==> src/rtl/bcd_pkg.sv <==
// rtl/bcd_pkg.sv - shared BCD digit constants, digit type and validity helper
//
// Contents:
//   BCD_DIGIT_W  width of one BCD digit
//   BCD_MAX      largest legal digit value (9)
//   BCD_ZERO     digit value zero
//   bcd_digit_t  one BCD digit
//   is_bcd()     1 when a digit is in 0..9
package bcd_pkg;

  localparam int         BCD_DIGIT_W = 4;
  localparam logic [3:0] BCD_MAX     = 4'd9;
  localparam logic [3:0] BCD_ZERO    = 4'd0;

  typedef logic [BCD_DIGIT_W-1:0] bcd_digit_t;

  function automatic logic is_bcd(input bcd_digit_t digit);
    return (digit <= BCD_MAX);
  endfunction

endpackage

==> src/rtl/bcd_digit_dec.sv <==
// rtl/bcd_digit_dec.sv - combinational single-digit BCD decrement with borrow chain
//
// Ports:
//   digit       current digit value
//   borrow_in   decrement request from the digit below (or the stage input)
//   next_digit  digit value after the requested decrement
//   borrow_out  request forwarded to the digit above (digit was zero)
//   invalid     digit holds a non-BCD code (A-F)
module bcd_digit_dec
  import bcd_pkg::*;
(
  input  bcd_digit_t digit,
  input  logic       borrow_in,
  output bcd_digit_t next_digit,
  output logic       borrow_out,
  output logic       invalid
);

  always_comb begin
    next_digit = digit;
    borrow_out = 1'b0;
    if (borrow_in) begin
      if (digit == BCD_ZERO) begin
        // Zero rolls to nine and hands the borrow to the next digit up.
        next_digit = BCD_MAX;
        borrow_out = 1'b1;
      end else begin
        next_digit = digit - 4'd1;
      end
    end
  end

  assign invalid = ~is_bcd(digit);

endmodule

==> src/rtl/bcd_down_counter.sv <==
// rtl/bcd_down_counter.sv - multi-digit synchronous BCD down counter, cascadable
//
// Parameters:
//   DIGITS  number of BCD digits (1..8)
//   WRAP    1: all-zero counts to all-nines; 0: hold at all-zero
// Ports:
//   CLK   rising-edge clock
//   CS    synchronous active-high clear (highest priority)
//   D     parallel load data, digit k at D[4k+3:4k]
//   LD    synchronous parallel load (beats counting)
//   EN    count enable
//   CBI   borrow in from the lower stage (tie high on the first stage)
//   Q     counter value, digit k at Q[4k+3:4k]
//   CBO   borrow out to the next stage, combinational
//   ZERO  Q is all-zero, combinational
//   ERR   registered: Q holds a non-BCD digit; counting is frozen while set
module bcd_down_counter
  import bcd_pkg::*;
#(
  parameter int DIGITS = 2,
  parameter bit WRAP   = 1'b1
) (
  input  logic                        CLK,
  input  logic                        CS,
  input  logic [BCD_DIGIT_W*DIGITS-1:0] D,
  input  logic                        LD,
  input  logic                        EN,
  input  logic                        CBI,
  output logic [BCD_DIGIT_W*DIGITS-1:0] Q,
  output logic                        CBO,
  output logic                        ZERO,
  output logic                        ERR
);

  typedef bcd_digit_t [DIGITS-1:0] bcd_vec_t;

  bcd_vec_t          q_r;
  bcd_vec_t          q_next;
  bcd_vec_t          dec_q;
  bcd_vec_t          d_vec;
  logic              err_r;
  logic              err_next;
  logic [DIGITS:0]   borrow;
  logic [DIGITS-1:0] q_invalid;
  logic [DIGITS-1:0] d_invalid;
  logic              count_ok;
  logic              underflow;

  assign d_vec     = D;
  assign borrow[0] = 1'b1;

  for (genvar k = 0; k < DIGITS; k++) begin : g_digit
    bcd_digit_dec u_dec (
      .digit      (q_r[k]),
      .borrow_in  (borrow[k]),
      .next_digit (dec_q[k]),
      .borrow_out (borrow[k+1]),
      .invalid    (q_invalid[k])
    );
    assign d_invalid[k] = ~is_bcd(d_vec[k]);
  end

  // A borrow escaping the top digit means every digit was zero.
  assign underflow = borrow[DIGITS];
  assign count_ok  = EN & CBI & ~err_r;

  always_comb begin
    q_next   = q_r;
    // Q can only hold a bad digit after a bad load, so this tracks ERR on hold/count cycles.
    err_next = |q_invalid;
    if (LD) begin
      q_next   = d_vec;
      err_next = |d_invalid;
    end else if (count_ok && !(underflow && !WRAP)) begin
      q_next = dec_q;
    end
  end

  always_ff @(posedge CLK) begin
    if (CS) begin
      q_r   <= '0;
      err_r <= 1'b0;
    end else begin
      q_r   <= q_next;
      err_r <= err_next;
    end
  end

  assign Q    = q_r;
  assign ERR  = err_r;
  assign ZERO = (q_r == '0);
  assign CBO  = CBI & EN & ZERO & ~err_r;

endmodule

==> config.mk <==
export PLATFORM = asap7
export DESIGN_NAME = bcd_down_counter
export DESIGN_NICKNAME = d
export VERILOG_FILES = /design/src/rtl/bcd_pkg.sv /design/src/rtl/bcd_digit_dec.sv /design/src/rtl/bcd_down_counter.sv
export SDC_FILE = /design/constraint.sdc
export NUM_CORES = 1
export LEC_CHECK = 0
export ABC_AREA = 1
export BUFFER_PORTS_ARGS = -buffer_cell BUFx2_ASAP7_75t_R
export CORE_MARGIN = 1
export CORE_UTILIZATION = 40
export CORNER = TC
export DETAILED_ROUTE_END_ITERATION = 12
export HOLD_SLACK_MARGIN = 5.0
export PLACE_DENSITY = 0.7
export SYNTH_ARGS = -nofsm -noshare
export SYNTH_HDL_FRONTEND = slang
export SYNTH_SLANG_ARGS = --single-unit
==> constraint.sdc <==
# times in ps, capacitances in fF
create_clock -name CLK -period 280 [get_ports CLK]
set_clock_uncertainty 15 [all_clocks]
set_input_delay 14 -clock CLK [delete_from_list [all_inputs] [get_ports CLK]]
set_output_delay 14 -clock CLK [all_outputs]
set_load 0.5 [all_outputs]
==> results.sh, run 1 <==
export IMPL_tns_ps=0
export IMPL_drc=0
export IMPL_timing_rr_start="Q[1]"
export IMPL_min_path_type="input pin to flop"
export IMPL_cts_tree="done"
export IMPL_path_cells="NAND2x1 > NOR2x1 > INVx1 > NOR2x2 > AND2x2 > BUFx2"
export IMPL_ys_top_cells_by_count="16 x OAI21x1, 13 x NAND2x1, 11 x NOR2x1"
export IMPL_cts_inserted_buffers=3
export IMPL_drt_total_wl_um=229
export IMPL_htreeDepth=1
export IMPL_ff2ff_setup_slack_ps=63
export IMPL_slowest_stage="DFFHQNx1"
export IMPL_synth_seq_area_share=0.219
export IMPL_area_growth_pct=26.6
export IMPL_grt_pass1_wl_um=405
export IMPL_synth_nets=114
export IMPL_ant_nets=0
export IMPL_min_to="Q[3]"
export IMPL_max_freq_mhz=3750
export IMPL_worstMarginPinSlew_ps=73.7
export IMPL_synth_cell_types=21
export IMPL_start_util=0.433
export IMPL_cts_resized=0
export IMPL_drv_cap=0
export IMPL_nets=148
export IMPL_p_leak_nw=11.2
export IMPL_synth_top_cell_by_area="DFFHQNx1"
export IMPL_outcome="completed"
export IMPL_grt_remaining_overflow=0
export IMPL_critPathArrivalTime_ps=238
export IMPL_layout_drive_gt1_share=0.448
export IMPL_wl_per_cell_um=1.33
export IMPL_setup_violations=0
export IMPL_dieArea_sq_um=55.9
export IMPL_reg2reg_depth=5
export IMPL_min_from="CS"
export IMPL_die_w_um=7.48
export IMPL_synth_top_area_share=0.219
export IMPL_grt_pass1_vias=971
export IMPL_hold_depth=5
export IMPL_max_stage_delay_ps=67
export IMPL_hold_violations=0
export IMPL_ios=24
export IMPL_grt_usage=0.0556
export IMPL_r2r_end="Q[4]"
export IMPL_rsz0062_at_grt="false"
export IMPL_via_count=941
export IMPL_critical_path_max_fanout=4
export IMPL_clock_sinks=9
export IMPL_dieHeight_um=7.48
export IMPL_cp_required_ps=251
export IMPL_firstDrtPassIters=2
export IMPL_yosys_most_used_dff="DFFHQNx1"
export IMPL_path_class="flop to primary output"
export IMPL_startpoint_type="flop"
export IMPL_drt_iter0_markers=12
export IMPL_period_needed_ps=267
export IMPL_ff_latch_area_sq_um=2.62
export IMPL_total_power_mw=0.132
export IMPL_vdd_drop_max_mv=3.90
export IMPL_wirelength_m2_um=80
export IMPL_cts_root_buf="BUFx2"
export IMPL_cp_end_kind="primary output"
export IMPL_dp_hpwl_um=188
export IMPL_async_flop_share=0
export IMPL_core_area_sq_um=27.7
export IMPL_grt_max_degree=13
export IMPL_path_clk_slew_ps=21
export IMPL_clock_path_buffers=2
export IMPL_syn_area_sq_um=12.0
export IMPL_wl_m3_um=116
export IMPL_via_per_inst=5.47
export IMPL_power_density_mw_per_mm2=8660
export IMPL_slew_headroom=0.770
export IMPL_synth_cells=101
export IMPL_timing_final_crit_share=0.952
export IMPL_placement_io_buffers=23
export IMPL_place_gp_congestion=0.472
export IMPL_diodes=0
export IMPL_route_m4_wl_um=17
export IMPL_multi_input_area_sq_um=7.93
export IMPL_yosysMostFrequentCell="OAI21x1"
export IMPL_yosys_warnings=1
export IMPL_slew_violations=0
export IMPL_syn_avg_cell_area_sq_um=0.119
export IMPL_synth_seq_cells=9
export IMPL_synth_area_leaders="DFFHQNx1 22%, OAI21x1 16%, NAND2x1 9.5%"
export IMPL_fp_row_count=19
export IMPL_n_fill_cell=156
export IMPL_clock_latency_ps=40
placed cells by master, fill, tap and decap left out, drive strengths merged:
cell type,synthesis,routed
AND2,5,5
AO21,2,2
AOI21,8,8
AOI211,1,1
BUF,4,37
DFFHQN,9,9
INV,15,15
NAND2,15,15
NAND3,3,3
NOR2,16,16
OA21,5,5
OAI21,16,16
OR2,1,1
OR3,1,1
power breakdown:
part / internal, mW / total, mW / switching [mW]
clock network: 0.0145 / 0.0292 / 0.0148
logic: 0.0231 / 0.0548 / 0.0317
registers: 0.0425 / 0.0475 / 0.00501
worst max path at each step:
stage | slack, ps | end | start | depth (start not counted)
floorplan | 72 | Q[4] | Q[1] | 5
global placement | 60 | CBO | Q[4] | 6
detailed placement | 54 | CBO | Q[4] | 6
CTS | 7 | CBO | Q[4] | 6
global route | 3 | CBO | Q[5] | 6
finish | 13 | CBO | Q[5] | 6
worst max-delay path: cells and delay by family, from the launching register on:
kind,cells,cell delay (ps)
buffers and inverters,2,41
DFF,1,67
and+or+nand+nor,4,89
cells by family after synthesis:
group	after synthesis	share of synthesized area
and+or+nand+nor	41	0.356
buffers and inverters	19	0.120
DFF	9	0.219
AOI/OAI and AO/OA	32	0.305
timing repair:
action                                  CTS  global route
hold buffers                              9             0
endpoints found under the setup margin    0             1
hold endpoints to repair                  7             0
setup buffers                             0             1
area by class of cell:
cell class,instances,share of cell area
sequential,9,0.173
inverter,15,0.0537
multi-input combinational,73,0.522
clock buffer,4,0.0192
timing repair buffer,33,0.159
tap,38,0.0729
layer usage:
metal | track usage | part of all wire | vias up
M1 | - | - | 386
M2 | 0.108 | 0.35 | 491
M3 | 0.113 | 0.51 | 44
M4 | 0.0261 | 0.074 | 20
M5 | 0.0244 | 0.061 | 0
M6 | 0 | 0 | 0
M7 | 0 | 0 | -
flip-flops by register name (all words and copies together), names as in the netlist:
register / flops
Q: 8
ERR: 1
metrics by stage:
step           worst slack (ps)  hold WS, ps  utilization  instances  cell area, sq um
2_1_floorplan              72.2         20.1            -        101              12.0
3_3_place_gp               60.0         24.4        0.511        158              14.2
3_5_place_dp               54.4         24.7        0.511        158              14.2
4_1_cts                    7.38         7.33        0.545        171              15.1
5_1_grt                    3.38         7.42        0.548        172              15.2
6_report                   13.5         6.40        0.548        172              15.2
No activity file was read; power rests on OpenSTA's default activity.
==> run 2: changes to the inputs <==
--- a/config.mk
+++ b/config.mk
@@ -7,7 +7,7 @@
 export LEC_CHECK = 0
 export ABC_AREA = 1
 export BUFFER_PORTS_ARGS = -buffer_cell BUFx2_ASAP7_75t_R
-export CORE_MARGIN = 1
+export CORE_MARGIN = 1.5
 export CORE_UTILIZATION = 40
 export CORNER = TC
 export DETAILED_ROUTE_END_ITERATION = 12
==> run 2 against run 1 <==
Sequential cell count unchanged; global-route usage down 1.2 points; combinational power down 2%; design area down 1.1%; non-clock buffer count down 2; count of clock-buffer cells in the layout unchanged; clock power down 2%; hold slack worse by 1.3 ps; critical path type unchanged.
==> results.sh, run 2 (same netlist as run 1, synthesis figures left out) <==
export IMPL_wl_per_cell_um=1.38
export IMPL_start_util=0.429
export IMPL_outcome="completed"
export IMPL_htreeDepth=1
export IMPL_rsz0062_at_grt="false"
export IMPL_power_frac_seq=0.369
export IMPL_path_clk_slew_ps=20
export IMPL_final_cell_mix="35 x BUFx2, 16 x OAI21x1, 13 x NAND2x1"
export IMPL_cp_top_family="simple AND/OR/NAND/NOR gates"
export IMPL_nets=146
export IMPL_min_from="D[5]"
export IMPL_grtUsagem4=0.0235
export IMPL_layout_drive_gt1_share=0.439
export IMPL_utilization=0.537
export IMPL_setup_violations=0
export IMPL_dieHeight_um=8.48
export IMPL_slew_headroom=0.769
export IMPL_hold_depth=5
export IMPL_place_gp_congestion=0.498
export IMPL_placement_io_buffers=23
export IMPL_worstMarginPinSlew_ps=74.0
export IMPL_critical_path_max_fanout=5
export IMPL_cts_inserted_buffers=3
export IMPL_internal_power_mw=0.0795
export IMPL_p_sw_frac=0.388
export IMPL_clock_latency_ps=39
export IMPL_timing_final_crit_share=0.962
export IMPL_cts_root_buf="BUFx2"
export IMPL_grt_pass1_wl_um=401
export IMPL_slew_violations=0
export IMPL_clock_path_buffers=2
export IMPL_reg2reg_depth=5
export IMPL_startpoint_type="flop"
export IMPL_power_density_mw_per_mm2=8640
export IMPL_grt_remaining_overflow=0
export IMPL_via_per_inst=5.45
export IMPL_ios=24
export IMPL_dp_hpwl_um=197
export IMPL_worstPathBufferInverterCount=2
export IMPL_min_to="Q[5]"
export IMPL_die_w_um=8.48
export IMPL_cts_tree="done"
export IMPL_drt_total_wl_um=234
export IMPL_ant_nets=0
export IMPL_r2r_end="Q[4]"
export IMPL_slowest_stage="DFFHQNx1"
export IMPL_grt_pass1_vias=947
export IMPL_ff2ff_setup_slack_ps=66
export IMPL_p_switching_mw=0.0504
export IMPL_final_cell_area_sq_um=15.0
export IMPL_min_path_type="input pin to flop"
export IMPL_drt_iter0_markers=5
export IMPL_drc=0
export IMPL_dieArea_sq_um=71.9
export IMPL_grt_max_degree=13
export IMPL_max_freq_mhz=3710
export IMPL_hold_violations=0
export IMPL_largest_reg_flops=8
export IMPL_clkPwrFrac=0.219
export IMPL_drv_cap=0
export IMPL_vdd_drop_max_mv=3.48
export IMPL_period_needed_ps=269
export IMPL_power_frac_comb=0.412
export IMPL_core_area_sq_um=28.0
export IMPL_clock_sinks=9
export IMPL_use_m2=0.0848
export IMPL_tns_ps=0
export IMPL_via_count=926
export IMPL_p_leak_nw=11.1
export IMPL_cp_required_ps=251
export IMPL_timing_rr_start="Q[1]"
export IMPL_max_stage_delay_ps=68
export IMPL_critPathArrivalTime_ps=240
export IMPL_area_growth_pct=25.3
export IMPL_diodes=0
export IMPL_path_cells="NAND2x1 > NOR2x1 > INVx1 > NOR2x2 > AND2x2 > BUFx2"
export IMPL_final_common_cell="BUFx2"
export IMPL_path_class="flop to primary output"
export IMPL_fp_row_count=19
export IMPL_cp_end_kind="primary output"
export IMPL_grt_usage=0.0437
export IMPL_m3_usage=0.0890
export IMPL_grt_busiest_layer="M3"
export IMPL_firstDrtPassIters=2
export IMPL_place_area_sq_um=14.2
==> run 2: layout make-up <==
class | count | area, sq um
clock buffer | 4 | 0.292
multi-input combinational | 73 | 7.93
inverter | 15 | 0.816
tap | 38 | 1.11
sequential | 9 | 2.62
timing repair buffer | 31 | 2.26
fill | 166 | 12.9
==> run 2: how the worst max path moves through the flow <==
stage                     cells past startpoint  endpoint  startpoint  slack [ps]
after floorplan                               5      Q[4]        Q[1]          72
after global placement                        6       CBO        Q[4]          60
after detailed placement                      6       CBO        Q[4]          55
after CTS                                     6       CBO        Q[4]           8
after global routing                          6       CBO        Q[4]         0.4
final                                         6       CBO        Q[4]          11
==> run 2: what timing repair did <==
action / in CTS / in global routing
setup buffers: 0 / 0
hold buffers: 8 / 0
setup endpoints to repair: 0 / 0
resized for setup: 0 / 0
endpoints found under the hold margin: 6 / 0
==> run 2: stage by stage <==
stage / hold WS (ps) / power, mW / setup slack, ps / cells
after floorplan: 20.1 / 0.0919 / 72.2 / 101
after global placement: 24.3 / 0.101 / 60.0 / 158
after detailed placement: 24.5 / 0.101 / 55.2 / 158
after CTS: 5.43 / 0.131 / 8.42 / 170
after global routing: 5.84 / 0.134 / 0.389 / 170
final: 5.08 / 0.130 / 10.7 / 170
==> run 2: routing by layer <==
| layer | routed length [um] | vias to the layer above |
|---|---|---|
| M7 | 0 | - |
| M6 | 0 | 0 |
| M5 | 13 | 0 |
| M4 | 25 | 15 |
| M3 | 113 | 54 |
| M2 | 82 | 475 |
| M1 | - | 382 |
==> run 2: power by group through the flow <==
stage	registers (mW)	logic (mW)	clock network [mW]
final	0.0479	0.0535	0.0285
after global routing	0.0483	0.0563	0.0298
after CTS	0.0479	0.0541	0.0290
after detailed placement	0.0493	0.0519	0
after global placement	0.0491	0.0515	0
after floorplan	0.0482	0.0437	0
==> run 2: worst register-to-register path: stages, from the launching register on <==
cell and delay (ps):
DFFHQNx1 71, AND2x2 33, NAND2x2 13, OAI21x1 32, NOR2x1 26, NOR2x2 13
==> run 3: changes to the inputs <==
--- a/config.mk
+++ b/config.mk
@@ -5,14 +5,13 @@
 export SDC_FILE = /design/constraint.sdc
 export NUM_CORES = 1
 export LEC_CHECK = 0
-export ABC_AREA = 1
 export BUFFER_PORTS_ARGS = -buffer_cell BUFx2_ASAP7_75t_R
 export CORE_MARGIN = 1.5
 export CORE_UTILIZATION = 40
 export CORNER = TC
 export DETAILED_ROUTE_END_ITERATION = 12
 export HOLD_SLACK_MARGIN = 5.0
-export PLACE_DENSITY = 0.7
+export PLACE_DENSITY = 0.72
 export SYNTH_ARGS = -nofsm -noshare
 export SYNTH_HDL_FRONTEND = slang
 export SYNTH_SLANG_ARGS = --single-unit
==> run 3 against run 2 <==
Setup slack lost 0.56 ps; largest cell class unchanged; count of clock-buffer cells in the layout is the same; synthesized cell count shrank 22%; critical path type unchanged; global-route usage grew 0.075 points.
==> results.sh, run 3 <==
export IMPL_placement_io_buffers=23
export IMPL_via_per_inst=5.37
export IMPL_wl_per_cell_um=1.42
export IMPL_grt_pass1_vias=814
export IMPL_drv_cap=0
export IMPL_cp_required_ps=251
export IMPL_setup_violations=0
export IMPL_min_path_type="input pin to flop"
export IMPL_tns_ps=0
export IMPL_timing_final_crit_share=0.964
export IMPL_synth_seq_cells=9
export IMPL_clock_sinks=9
export IMPL_pre_cts_slack_ps=29.5
export IMPL_cp_end_kind="primary output"
export IMPL_via_count=795
export IMPL_dieArea_sq_um=60.8
export IMPL_critical_path_max_fanout=7
export IMPL_outcome="completed"
export IMPL_synth_nets=92
export IMPL_start_util=0.422
export IMPL_m3_usage=0.0922
export IMPL_syn_avg_cell_area_sq_um=0.116
export IMPL_path_class="flop to primary output"
export IMPL_total_power_mw=0.113
export IMPL_period_needed_ps=270
export IMPL_startpoint_type="flop"
export IMPL_cts_inserted_buffers=3
export IMPL_final_common_cell="BUFx2"
export IMPL_synth_seq_area_share=0.285
export IMPL_core_area_sq_um=21.8
export IMPL_critPathArrivalTime_ps=241
export IMPL_worstMarginPinSlew_ps=76.7
export IMPL_synth_top_area_share=0.285
export IMPL_yosys_most_used_dff="DFFHQNx1"
export IMPL_slew_headroom=0.760
export IMPL_synth_cell_types=25
export IMPL_nets=128
export IMPL_hold_violations=0
export IMPL_htreeDepth=1
export IMPL_clock_latency_ps=39
export IMPL_post_cts_setup_buffers=0
export IMPL_drt_iter0_markers=20
export IMPL_slew_violations=0
export IMPL_die_w_um=7.80
export IMPL_vdd_drop_max_mv=3.05
export IMPL_use_m2=0.0848
export IMPL_ff2ff_setup_slack_ps=13
export IMPL_layout_drive_gt1_share=0.518
export IMPL_place_gp_congestion=0.495
export IMPL_place_area_sq_um=11.7
export IMPL_fin_ws_ps=10.2
export IMPL_grt_usage=0.0445
export IMPL_firstDrtPassIters=2
export IMPL_diodes=0
export IMPL_grt_remaining_overflow=0
export IMPL_grtUsagem4=0.0250
export IMPL_cts_root_buf="BUFx2"
export IMPL_grt_busiest_layer="M3"
export IMPL_cts_tree="done"
export IMPL_yosys_warnings=1
export IMPL_fp_row_count=17
export IMPL_ys_top_cells_by_count="10 x INVx1, 9 x DFFHQNx1, 8 x AND3x1"
export IMPL_ant_nets=0
export IMPL_dieHeight_um=7.80
export IMPL_syn_area_sq_um=9.20
export IMPL_synth_cells=79
export IMPL_path_clk_slew_ps=19
export IMPL_grt_max_degree=13
export IMPL_power_density_mw_per_mm2=8940
export IMPL_yosysMostFrequentCell="INVx1"
export IMPL_max_freq_mhz=3710
export IMPL_drc=0
export IMPL_ios=24
export IMPL_p_leak_nw=10.1
export IMPL_synth_top_cell_by_area="DFFHQNx1"
export IMPL_area_growth_pct=37.9
export IMPL_dp_hpwl_um=166
export IMPL_synth_area_leaders="DFFHQNx1 29%, AND3x1 7.6%, OA211x2 6.3%"
export IMPL_drt_total_wl_um=210
export IMPL_grt_pass1_wl_um=348
export IMPL_n_fill_cell=141
export IMPL_rsz0062_at_grt="false"
export IMPL_utilization=0.582
export IMPL_final_cell_mix="37 x BUFx2, 10 x INVx1, 9 x DFFHQNx1"
export IMPL_final_cell_area_sq_um=12.7
export IMPL_clock_path_buffers=2
export IMPL_largest_reg_flops=8
export IMPL_async_flop_share=0
==> run 3: cell count changes in the layout (fill, tap and decap cells not counted), moves of 4 or more <==
| cell | previous run | this run |
|---|---|---|
| AND3x1 | 0 | 8 |
| AO21x1 | 2 | 6 |
| AOI21x1 | 8 | 3 |
| NAND2x1 | 13 | 5 |
| NOR2x1 | 11 | 4 |
| NOR2x2 | 5 | 0 |
| OA211x2 | 0 | 5 |
| OAI21x1 | 16 | 0 |
==> run 3: power breakdown <==
group / total [mW] / switching [mW] / internal [mW]
Sequential: 0.0466 / 0.00461 / 0.0420
Clock: 0.0278 / 0.0134 / 0.0144
Combinational: 0.0390 / 0.0162 / 0.0228
Total: 0.113 / 0.0342 / 0.0792
==> run 3: cells by family (layout without fill, tap and decap cells) <==
logic type,count (synthesis),after routing,share of synthesized area
AO/OA/AOI/OAI,21,21,0.250
AND/OR/NAND/NOR,31,31,0.317
XOR/XNOR,3,3,0.0523
buffers and inverters,15,50,0.0951
flip-flops,9,9,0.285
==> run 3: layer usage <==
metal  routed length [um]  part of all wire  vias to the layer above
M1                      -                 -                      342
M2                     78              0.37                      397
M3                     99              0.47                       44
M4                     23              0.11                       12
M5                      8             0.038                        0
M6                      0                 0                        0
M7                      0                 0                        -
==> run 3: area by class of cell <==
| cell class | instances | area, sq um | area share |
|---|---|---|---|
| timing repair buffer | 35 | 2.58 | 0.203 |
| inverter | 11 | 0.496 | 0.0391 |
| multi-input combinational | 55 | 5.70 | 0.449 |
| clock buffer | 4 | 0.292 | 0.0230 |
| sequential | 9 | 2.62 | 0.207 |
| tap | 34 | 0.991 | 0.0782 |
==> run 3: worst max-delay path, stage by stage (launching register included) <==
cell and delay, ps:
DFFHQNx1 77, AND4x2 55, AND3x1 31, AND2x2 20, BUFx2 17
==> run 3: path summary, 6_finish.rpt <==
path         endpoint  cells past startpoint  startpoint
max reg2reg      Q[5]                      5        Q[1]
min              Q[7]                      3          LD
min reg2reg      Q[7]                      1        Q[7]
max               CBO                      4        Q[1]
==> run 3: per-stage QoR <==
step                std cells  hold WS, ps
global route              148         7.82
finish                    148         7.08
detailed placement        134         19.3
floorplan                  79        -6.29
global placement          134         19.2
CTS                       148         7.43
==> run 3: repair_timing <==
action	in CTS	in global routing
hold endpoints to repair	6	0
resized for setup	0	0
hold buffers	10	0
